**config.mk**
```make
export PLATFORM = ihp-sg13g2
export DESIGN_NAME = spatz_perf_counter_unit
export DESIGN_NICKNAME = d
export VERILOG_FILES = /design/src/rtl/spatz_perf_counter_pkg.sv /design/src/rtl/spatz_perf_counter_slice.sv /design/src/rtl/spatz_perf_counter_unit.sv
export SDC_FILE = /design/constraint.sdc
export NUM_CORES = 2
export LEC_CHECK = 0
export ABC_AREA = 1
export BUFFER_PORTS_ARGS = -buffer_cell sg13g2_buf_1
export CAP_MARGIN = 40
export CORE_AREA = 18 18 657 660
export DETAILED_ROUTE_END_ITERATION = 10
export DIE_AREA = 0 0 675 678
export PLACE_DENSITY = 0.73
export SLEW_MARGIN = 25
export SYNTH_ARGS = -nofsm -noshare
export SYNTH_HDL_FRONTEND = slang
export SYNTH_SLANG_ARGS = --single-unit
```
**constraint.sdc**
```tcl
create_clock -name clk_i -period 4.6 [get_ports clk_i]
set_input_delay 0.69 -clock clk_i [delete_from_list [all_inputs] [get_ports clk_i]]
set_output_delay 0.69 -clock clk_i [all_outputs]
set_load 0.005 [all_outputs]
```
**src/rtl/spatz_perf_counter_pkg.sv**
```systemverilog
// Shared register map, control/status layouts and address helpers for the Spatz performance counter unit.
package spatz_perf_counter_pkg;

  // Word offsets inside one counter's 8-word window
  localparam logic [2:0] OFF_CTRL      = 3'd0;
  localparam logic [2:0] OFF_CNT_LO    = 3'd1;
  localparam logic [2:0] OFF_CNT_HI    = 3'd2;
  localparam logic [2:0] OFF_SNAP_LO   = 3'd3;
  localparam logic [2:0] OFF_SNAP_HI   = 3'd4;
  localparam logic [2:0] OFF_STATUS    = 3'd5;
  localparam logic [2:0] OFF_THRESH_LO = 3'd6;
  localparam logic [2:0] OFF_THRESH_HI = 3'd7;

  localparam int unsigned GCTRL_FREEZE_BIT = 0;
  localparam int unsigned GCTRL_SNAP_BIT   = 1;

  typedef struct packed {
    logic [7:0] evt_sel;
    logic [3:0] src_sel;
    logic [1:0] rsvd;
    logic       clr_on_snap;
    logic       en;
  } ctrl_t;

  typedef struct packed {
    logic thr_hit;
    logic ovf;
  } status_t;

  // The global register sits directly after the last counter window
  function automatic int unsigned gctrl_word(input int unsigned num_counters);
    return num_counters * 8;
  endfunction

endpackage

```
**src/rtl/spatz_perf_counter_slice.sv**
```systemverilog
// One performance counter: value, snapshot, HI read shadow, sticky status and optional threshold.
// Threshold logic is present only when SPATZ_PERF_THRESHOLD_EN is defined.
module spatz_perf_counter_slice
  import spatz_perf_counter_pkg::*;
#(
  parameter int unsigned CounterWidth = 48,
  parameter int unsigned IncWidth     = 8
) (
  input  logic                     clk_i,
  input  logic                     rst_i,
  input  logic [IncWidth-1:0]      inc_i,
  input  logic                     freeze_i,
  input  logic                     snap_i,
  input  logic [31:0]              wdata_i,
  input  logic                     ctrl_we_i,
  input  logic                     cnt_lo_we_i,
  input  logic                     cnt_hi_we_i,
  input  logic                     status_we_i,
  input  logic                     thresh_lo_we_i,
  input  logic                     thresh_hi_we_i,
  input  logic                     shadow_ld_i,
  output ctrl_t                    ctrl_o,
  output logic [CounterWidth-1:0]  cnt_o,
  output logic [CounterWidth-1:0]  snap_o,
  output logic [CounterWidth-33:0] shadow_o,
  output status_t                  status_o,
  output logic [CounterWidth-1:0]  thresh_o,
  output logic                     irq_req_o
);

  localparam int unsigned HiW = CounterWidth - 32;

  ctrl_t                   ctrl_q, ctrl_d;
  status_t                 status_q, status_d;
  logic [CounterWidth-1:0] cnt_q, cnt_d, snap_q, snap_d;
  logic [HiW-1:0]          shadow_q, shadow_d;
  logic [CounterWidth:0]   sum;
  logic                    bump, carry, thr_set;

`ifdef SPATZ_PERF_THRESHOLD_EN
  logic [CounterWidth-1:0] thresh_q, thresh_d;

  always_comb begin
    thresh_d = thresh_q;
    if (thresh_lo_we_i) thresh_d[31:0] = wdata_i;
    if (thresh_hi_we_i) thresh_d[CounterWidth-1:32] = wdata_i[HiW-1:0];
  end

  always_ff @(posedge clk_i) begin
    if (rst_i) thresh_q <= '1;
    else       thresh_q <= thresh_d;
  end

  assign thr_set  = bump && (sum[CounterWidth-1:0] >= thresh_q);
  assign thresh_o = thresh_q;
`else
  logic unused_thresh_we;
  assign unused_thresh_we = thresh_lo_we_i ^ thresh_hi_we_i;
  assign thr_set  = 1'b0;
  assign thresh_o = '0;
`endif

  always_comb begin
    sum   = {1'b0, cnt_q} + (CounterWidth+1)'(inc_i);
    // A software write or a clearing snapshot takes the cycle; the increment is lost
    bump  = ctrl_q.en && !freeze_i && !cnt_lo_we_i && !cnt_hi_we_i
            && !(snap_i && ctrl_q.clr_on_snap);
    carry = bump && sum[CounterWidth];

    cnt_d = cnt_q;
    if (cnt_lo_we_i)                    cnt_d[31:0] = wdata_i;
    else if (cnt_hi_we_i)               cnt_d[CounterWidth-1:32] = wdata_i[HiW-1:0];
    else if (snap_i && ctrl_q.clr_on_snap) cnt_d = '0;
    else if (bump)                      cnt_d = sum[CounterWidth-1:0];

    snap_d   = snap_i ? cnt_q : snap_q;
    shadow_d = shadow_ld_i ? cnt_q[CounterWidth-1:32] : shadow_q;

    ctrl_d = ctrl_q;
    if (ctrl_we_i) begin
      ctrl_d      = ctrl_t'(wdata_i[15:0]);
      ctrl_d.rsvd = '0;
    end

    // Clear first, then set, so a simultaneous event wins over W1C
    status_d = status_q;
    if (status_we_i) begin
      status_d.ovf     = status_q.ovf     & ~wdata_i[0];
      status_d.thr_hit = status_q.thr_hit & ~wdata_i[1];
    end
    status_d.ovf     = status_d.ovf     | carry;
    status_d.thr_hit = status_d.thr_hit | thr_set;
  end

  always_ff @(posedge clk_i) begin
    if (rst_i) begin
      ctrl_q   <= '0;
      status_q <= '0;
      cnt_q    <= '0;
      snap_q   <= '0;
      shadow_q <= '0;
    end else begin
      ctrl_q   <= ctrl_d;
      status_q <= status_d;
      cnt_q    <= cnt_d;
      snap_q   <= snap_d;
      shadow_q <= shadow_d;
    end
  end

  assign ctrl_o    = ctrl_q;
  assign cnt_o     = cnt_q;
  assign snap_o    = snap_q;
  assign shadow_o  = shadow_q;
  assign status_o  = status_q;
  assign irq_req_o = status_d.thr_hit & ctrl_d.en;

endmodule

```
**src/rtl/spatz_perf_counter_unit.sv**
```systemverilog
// Cluster performance counter unit: register decode, GCTRL, event selection and response register.
// Define SPATZ_PERF_THRESHOLD_EN to add THRESH registers and the threshold interrupt.
module spatz_perf_counter_unit
  import spatz_perf_counter_pkg::*;
#(
  parameter int unsigned NumCounters  = 8,
  parameter int unsigned CounterWidth = 48,
  parameter int unsigned NumSources   = 4,
  parameter int unsigned NumEvents    = 16,
  parameter int unsigned IncWidth     = 8,
  parameter int unsigned AddrWidth    = 8
) (
  input  logic                                     clk_i,
  input  logic                                     rst_i,
  input  logic [NumSources*NumEvents*IncWidth-1:0] events_i,
  input  logic                                     snapshot_i,
  input  logic                                     cfg_req_valid_i,
  input  logic                                     cfg_req_write_i,
  input  logic [AddrWidth-1:0]                     cfg_req_addr_i,
  input  logic [31:0]                              cfg_req_wdata_i,
  output logic                                     cfg_req_ready_o,
  output logic                                     cfg_rsp_valid_o,
  output logic [31:0]                              cfg_rsp_rdata_o,
  output logic                                     cfg_rsp_error_o,
  output logic [NumCounters-1:0]                   overflow_o,
  output logic                                     irq_o
);

  localparam int unsigned IdxW = (NumCounters > 1) ? $clog2(NumCounters) : 1;
  localparam int unsigned SrcW = (NumSources  > 1) ? $clog2(NumSources)  : 1;
  localparam int unsigned EvtW = (NumEvents   > 1) ? $clog2(NumEvents)   : 1;
  localparam logic [AddrWidth-1:0] GctrlAddr = AddrWidth'(gctrl_word(NumCounters));

  logic [NumSources-1:0][NumEvents-1:0][IncWidth-1:0] events_q, events_d;
  logic        freeze_q, freeze_d;
  logic        rsp_valid_q, rsp_valid_d, rsp_error_q, rsp_error_d;
  logic [31:0] rsp_rdata_q, rsp_rdata_d;

  logic [AddrWidth-4:0] idx;
  logic [IdxW-1:0]      cidx;
  logic [2:0]           off;
  logic                 wr, rd, hit_cnt, hit_gctrl, snap_trig, dec_err;
  logic [31:0]          rdata;

  ctrl_t   [NumCounters-1:0]                   ctrl;
  status_t [NumCounters-1:0]                   status;
  logic    [NumCounters-1:0][CounterWidth-1:0] cnt, snap, thresh;
  logic    [NumCounters-1:0][CounterWidth-33:0] shadow;
  logic    [NumCounters-1:0][IncWidth-1:0]     inc;
  logic    [NumCounters-1:0] ctrl_we, lo_we, hi_we, st_we, thl_we, thh_we, shadow_ld, irq_req;

  assign idx       = cfg_req_addr_i[AddrWidth-1:3];
  assign cidx      = idx[IdxW-1:0];
  assign off       = cfg_req_addr_i[2:0];
  assign wr        = cfg_req_valid_i && cfg_req_write_i;
  assign rd        = cfg_req_valid_i && !cfg_req_write_i;
  assign hit_cnt   = 32'(idx) < NumCounters;
  assign hit_gctrl = cfg_req_addr_i == GctrlAddr;
  assign snap_trig = (snapshot_i || (wr && hit_gctrl && cfg_req_wdata_i[GCTRL_SNAP_BIT])) && !freeze_q;

  always_comb begin
    ctrl_we = '0; lo_we = '0; hi_we = '0; st_we = '0; thl_we = '0; thh_we = '0; shadow_ld = '0;
    for (int n = 0; n < NumCounters; n++) begin
      if (hit_cnt && 32'(idx) == 32'(n)) begin
        ctrl_we[n]   = wr && off == OFF_CTRL;
        lo_we[n]     = wr && off == OFF_CNT_LO;
        hi_we[n]     = wr && off == OFF_CNT_HI;
        st_we[n]     = wr && off == OFF_STATUS;
        shadow_ld[n] = rd && off == OFF_CNT_LO;
`ifdef SPATZ_PERF_THRESHOLD_EN
        thl_we[n]    = wr && off == OFF_THRESH_LO;
        thh_we[n]    = wr && off == OFF_THRESH_HI;
`endif
      end
    end
  end

  // Unsupported source/event selections count nothing
  always_comb begin
    for (int n = 0; n < NumCounters; n++) begin
      inc[n] = '0;
      if (32'(ctrl[n].src_sel) < NumSources && 32'(ctrl[n].evt_sel) < NumEvents)
        inc[n] = events_q[ctrl[n].src_sel[SrcW-1:0]][ctrl[n].evt_sel[EvtW-1:0]];
    end
  end

  for (genvar n = 0; n < NumCounters; n++) begin : gen_slice
    spatz_perf_counter_slice #(
      .CounterWidth (CounterWidth),
      .IncWidth     (IncWidth)
    ) u_slice (
      .clk_i          (clk_i),
      .rst_i          (rst_i),
      .inc_i          (inc[n]),
      .freeze_i       (freeze_q),
      .snap_i         (snap_trig),
      .wdata_i        (cfg_req_wdata_i),
      .ctrl_we_i      (ctrl_we[n]),
      .cnt_lo_we_i    (lo_we[n]),
      .cnt_hi_we_i    (hi_we[n]),
      .status_we_i    (st_we[n]),
      .thresh_lo_we_i (thl_we[n]),
      .thresh_hi_we_i (thh_we[n]),
      .shadow_ld_i    (shadow_ld[n]),
      .ctrl_o         (ctrl[n]),
      .cnt_o          (cnt[n]),
      .snap_o         (snap[n]),
      .shadow_o       (shadow[n]),
      .status_o       (status[n]),
      .thresh_o       (thresh[n]),
      .irq_req_o      (irq_req[n])
    );
  end

  // Reads see the state of the request cycle; the response register adds the one-cycle latency
  always_comb begin
    rdata   = '0;
    dec_err = 1'b0;
    if (hit_gctrl) begin
      rdata = {31'b0, freeze_q};
    end else if (hit_cnt) begin
      case (off)
        OFF_CTRL:    rdata = {16'b0, ctrl[cidx]};
        OFF_CNT_LO:  rdata = cnt[cidx][31:0];
        OFF_CNT_HI:  rdata = 32'(shadow[cidx]);
        OFF_SNAP_LO: begin rdata = snap[cidx][31:0];                     dec_err = cfg_req_write_i; end
        OFF_SNAP_HI: begin rdata = 32'(snap[cidx][CounterWidth-1:32]);   dec_err = cfg_req_write_i; end
        OFF_STATUS:  rdata = {30'b0, status[cidx]};
`ifdef SPATZ_PERF_THRESHOLD_EN
        OFF_THRESH_LO: rdata = thresh[cidx][31:0];
        OFF_THRESH_HI: rdata = 32'(thresh[cidx][CounterWidth-1:32]);
`endif
        default:     dec_err = 1'b1;
      endcase
    end else begin
      dec_err = 1'b1;
    end

    events_d    = events_i;
    freeze_d    = (wr && hit_gctrl) ? cfg_req_wdata_i[GCTRL_FREEZE_BIT] : freeze_q;
    rsp_valid_d = cfg_req_valid_i;
    rsp_error_d = cfg_req_valid_i && dec_err;
    rsp_rdata_d = (rd && !dec_err) ? rdata : '0;
  end

  always_ff @(posedge clk_i) begin
    if (rst_i) begin
      events_q    <= '0;
      freeze_q    <= 1'b0;
      rsp_valid_q <= 1'b0;
      rsp_error_q <= 1'b0;
      rsp_rdata_q <= '0;
    end else begin
      events_q    <= events_d;
      freeze_q    <= freeze_d;
      rsp_valid_q <= rsp_valid_d;
      rsp_error_q <= rsp_error_d;
      rsp_rdata_q <= rsp_rdata_d;
    end
  end

`ifdef SPATZ_PERF_THRESHOLD_EN
  logic irq_q, irq_d;
  assign irq_d = |irq_req;
  always_ff @(posedge clk_i) begin
    if (rst_i) irq_q <= 1'b0;
    else       irq_q <= irq_d;
  end
  assign irq_o = irq_q;
`else
  logic unused_thresh;
  assign unused_thresh = ^{irq_req, thresh};
  assign irq_o = 1'b0;
`endif

  always_comb begin
    for (int n = 0; n < NumCounters; n++) overflow_o[n] = status[n].ovf;
  end

  assign cfg_req_ready_o = 1'b1;
  assign cfg_rsp_valid_o = rsp_valid_q;
  assign cfg_rsp_rdata_o = rsp_rdata_q;
  assign cfg_rsp_error_o = rsp_error_q;

endmodule

```
==> impl_metrics.ini <==
[outcome]
status = complete, but fails checks
failed_checks = max-fanout violations

[clock_network]
insertion_delay_ps = 480
cts-htree-levels = 5
path_clk_slew_ps = 30
numCtsBuffers = 247
cts_sinks = 1571
cts_tree = built
cts_buffer_depth = 4
cts_root_buf = buf_16

[timing]
fmax_mhz = 218
final.setup.tns_ps = 0
drv_fanout = 1
slew_viol_final = 0
maxSlewHeadroom_pct = 66.3
worstMarginPinSlew_ps = 846
fin_skew_ps = 27.2
period_minus_slack_ps = 4590
setup_viol_count_final = 0
rsz0062_at_grt = yes
hold_violations = 0
post-route-period-util_pct = 99.8

[routing]
first_iter_violations = 17500
num_vias = 144000
wl_per_cell_um = 37.7
via_per_inst = 7.21
antenna_left = 0
dr.pass1.iters = 6
wirelength_um = 752000
drc_errors = 0

[worst_setup_path]
cp.buffers_inverters = 8
critPathMaxStageDelay_ps = 390
path_max_fanout = 8
crit_path_start_kind = register
end_kind = register
worstSetupPathDepth = 28
crit_family = simple AND/OR/NAND/NOR gates
worstSetupPathType = register to register
worstPathArrival_ps = 4930
cp_slowest_cell = buf_1
required_ps = 4940
r2r.worst_path.cells = 28

[cells_and_area]
nFillCells = 22900
area_growth_pct = 9.33
drive_gt1_share_pct = 5.41
num-nets-final = 20500
fin_cells = 19900
final_util_pct = 59.9

[place]
dp_hpwl_um = 613000
dp_cells = 19600
gp_congestion = 0.672
port_buffers = 598

[flow_run]
maxCapViolCount = 0

[global_route]
grt_use_metal4_pct = 4.62
gr-usage-metal2_pct = 44.0
busiest_layer = Metal2
grt_pass1_wl_um = 1050000
grt_util_all_layers_pct = 20.1
gr-usage-metal3_pct = 32.1
gr-total-overflow = 0
grt_max_degree = 17
antenna_found_initial = 6
grt_pass1_vias = 127000

[floorplan]
coreArea_um2 = 408000
ios = 601
rows = 169
initial_core_util_pct = 54.8
die_h_um = 678
die_x_um = 675
nWellTaps = 0
design.die.area_um2 = 458000

[synth]
synth_area_leaders = dfrbpq_1 (34%), a21oi_1 (14%), o21ai_1 (12%), nand3_1 (7.8%), buf_1 (4.4%)
syn-cell-area_um2 = 223000
ys_seq_elements = 1571
syn_area_per_cell_um2 = 12.9
synth_common_cells = a21oi_1 (3438), o21ai_1 (2917), nand3_1 (1912)
ys.flop_type = dfrbpq_1
synth.most_common_cell = a21oi_1
synthCells = 17300
synth_top_area_share_pct = 34.5
ys_types = 43
yosys_warnings = 1
seq_area_frac_synth_pct = 34.5
yosysTopAreaCell = dfrbpq_1

[power_and_ir_drop]
peakVddDrop_v = 0.00942
power_density_nw_per_um2 = 139
p_leak_uw = 11.3

[worst_hold_path]
hp-class = register to register
hold_depth = 2
## cell usage in the layout, fill, tap and decap left out, types with 45 or more instances in the layout
| cell type | synthesis | routed |
|---|---|---|
| nor2_2 | 37 | 45 |
| buf_1 | 1356 | 2768 |
| nand3b_1 | 138 | 138 |
| nand2b_1 | 85 | 84 |
| nand3_1 | 1912 | 1912 |
| dfrbpq_1 | 1571 | 1558 |
| a21o_1 | 82 | 82 |
| o21ai_1 | 2917 | 2917 |
| nand2_2 | 78 | 95 |
| a22oi_1 | 455 | 455 |
| nor4_1 | 59 | 58 |
| buf_8 | 404 | 97 |
| buf_16 | 43 | 261 |
| nor2_1 | 245 | 237 |
| buf_2 | 293 | 346 |
| a21oi_1 | 3438 | 3435 |
| nand2_1 | 1223 | 1206 |
| nand4_1 | 95 | 95 |
| nor2b_1 | 543 | 537 |
| a221oi_1 | 267 | 267 |
| nor3_1 | 179 | 170 |
| inv_1 | 1293 | 1287 |
| buf_4 | 365 | 77 |
| tiehi | 1 | 1572 |
| inv_2 | 48 | 53 |
## metrics by stage
stage	power (uW)	instance area, um2	hold WS, ps	setup slack, ps
after CTS	33600	242000	158	2.70
final	33900	244000	278	8.89
after detailed placement	21400	231000	268	-305
after floorplan	20600	235000	256	1220
after global routing	34500	244000	132	-118
after global placement	21400	231000	266	-205
## power by group
part           internal (uW)  switching, uW  total, uW
clock                   8050           4390      12400
sequential             18900            414      19300
combinational            617           1480       2090
total                  27600           6280      33900
## layer usage
metal / part of all wire (%) / up-vias / routed length [um]
Metal1: - / 64700 / -
Metal2: 39 / 65100 / 293000
Metal5: 2.1 / - / 15500
Metal3: 43 / 12800 / 325000
Metal4: 16 / 1128 / 118000
## tightest hold or removal path, delay by kind of cell, from the launching register on
kind	cells	cell delay [ps]
AND/OR/NAND/NOR	1	30
AO/OA/AOI/OAI	1	40
flip-flops	1	170
## sequential cells by signal (all words and copies together), names as in the netlist
register                    count
gen_slice.u_slice.ctrl_o      112
gen_slice.u_slice.shadow_o    128
cfg_rsp_rdata_o                32
cfg_rsp_error_o                 1
freeze_q                        1
gen_slice.u_slice.snap_o      384
gen_slice.u_slice.status_o     16
cfg_rsp_valid_o                 1
events_q                      512
gen_slice.u_slice.cnt_o       384
## final timing paths
check / startpoint / end / slack (ps)
worst max-delay path: gen_slice[0].u_slice.ctrl_o[10] / gen_slice[0].u_slice.cnt_o[42] / 9
worst min-delay path: gen_slice[7].u_slice.status_o[1] / gen_slice[7].u_slice.status_o[1] / 280
worst max register to register: gen_slice[0].u_slice.ctrl_o[10] / gen_slice[0].u_slice.cnt_o[42] / 9
worst min register to register: gen_slice[7].u_slice.status_o[1] / gen_slice[7].u_slice.status_o[1] / 280
## final cells by class
| type | instances | area [um2] | share of cell area (%) |
|---|---|---|---|
| flip-flops and latches | 1571 | 77000 | 31.5 |
| clock inverters | 3 | 18.1 | 0.00743 |
| tie cells | 1573 | 11400 | 4.68 |
| repair buffers | 3294 | 26900 | 11.0 |
| diodes | 2 | 10.9 | 0.00446 |
| clock buffers | 255 | 11500 | 4.73 |
| inverters | 1356 | 7650 | 3.14 |
| multi-input cells | 11900 | 110000 | 44.9 |
## timing repair
| action | CTS | global route |
|---|---|---|
| pin swaps | 14 | 78 |
| setup buffers | 15 | 103 |
| hold buffers | 0 | 0 |
| setup endpoints to repair | 87 | 201 |
| resized for setup | 15 | 230 |
## kinds of logic after synthesis
kind of cell | after synthesis | share of synthesized area (%)
buf+inv | 3821 | 16.6
other cells | 2 | 0.00650
mux | 1 | 0.00812
xor+xnor | 40 | 0.260
simple gates | 4677 | 18.4
compound gates | 7167 | 30.3
flops | 1571 | 34.5
(Power assumes the default switching activity.)
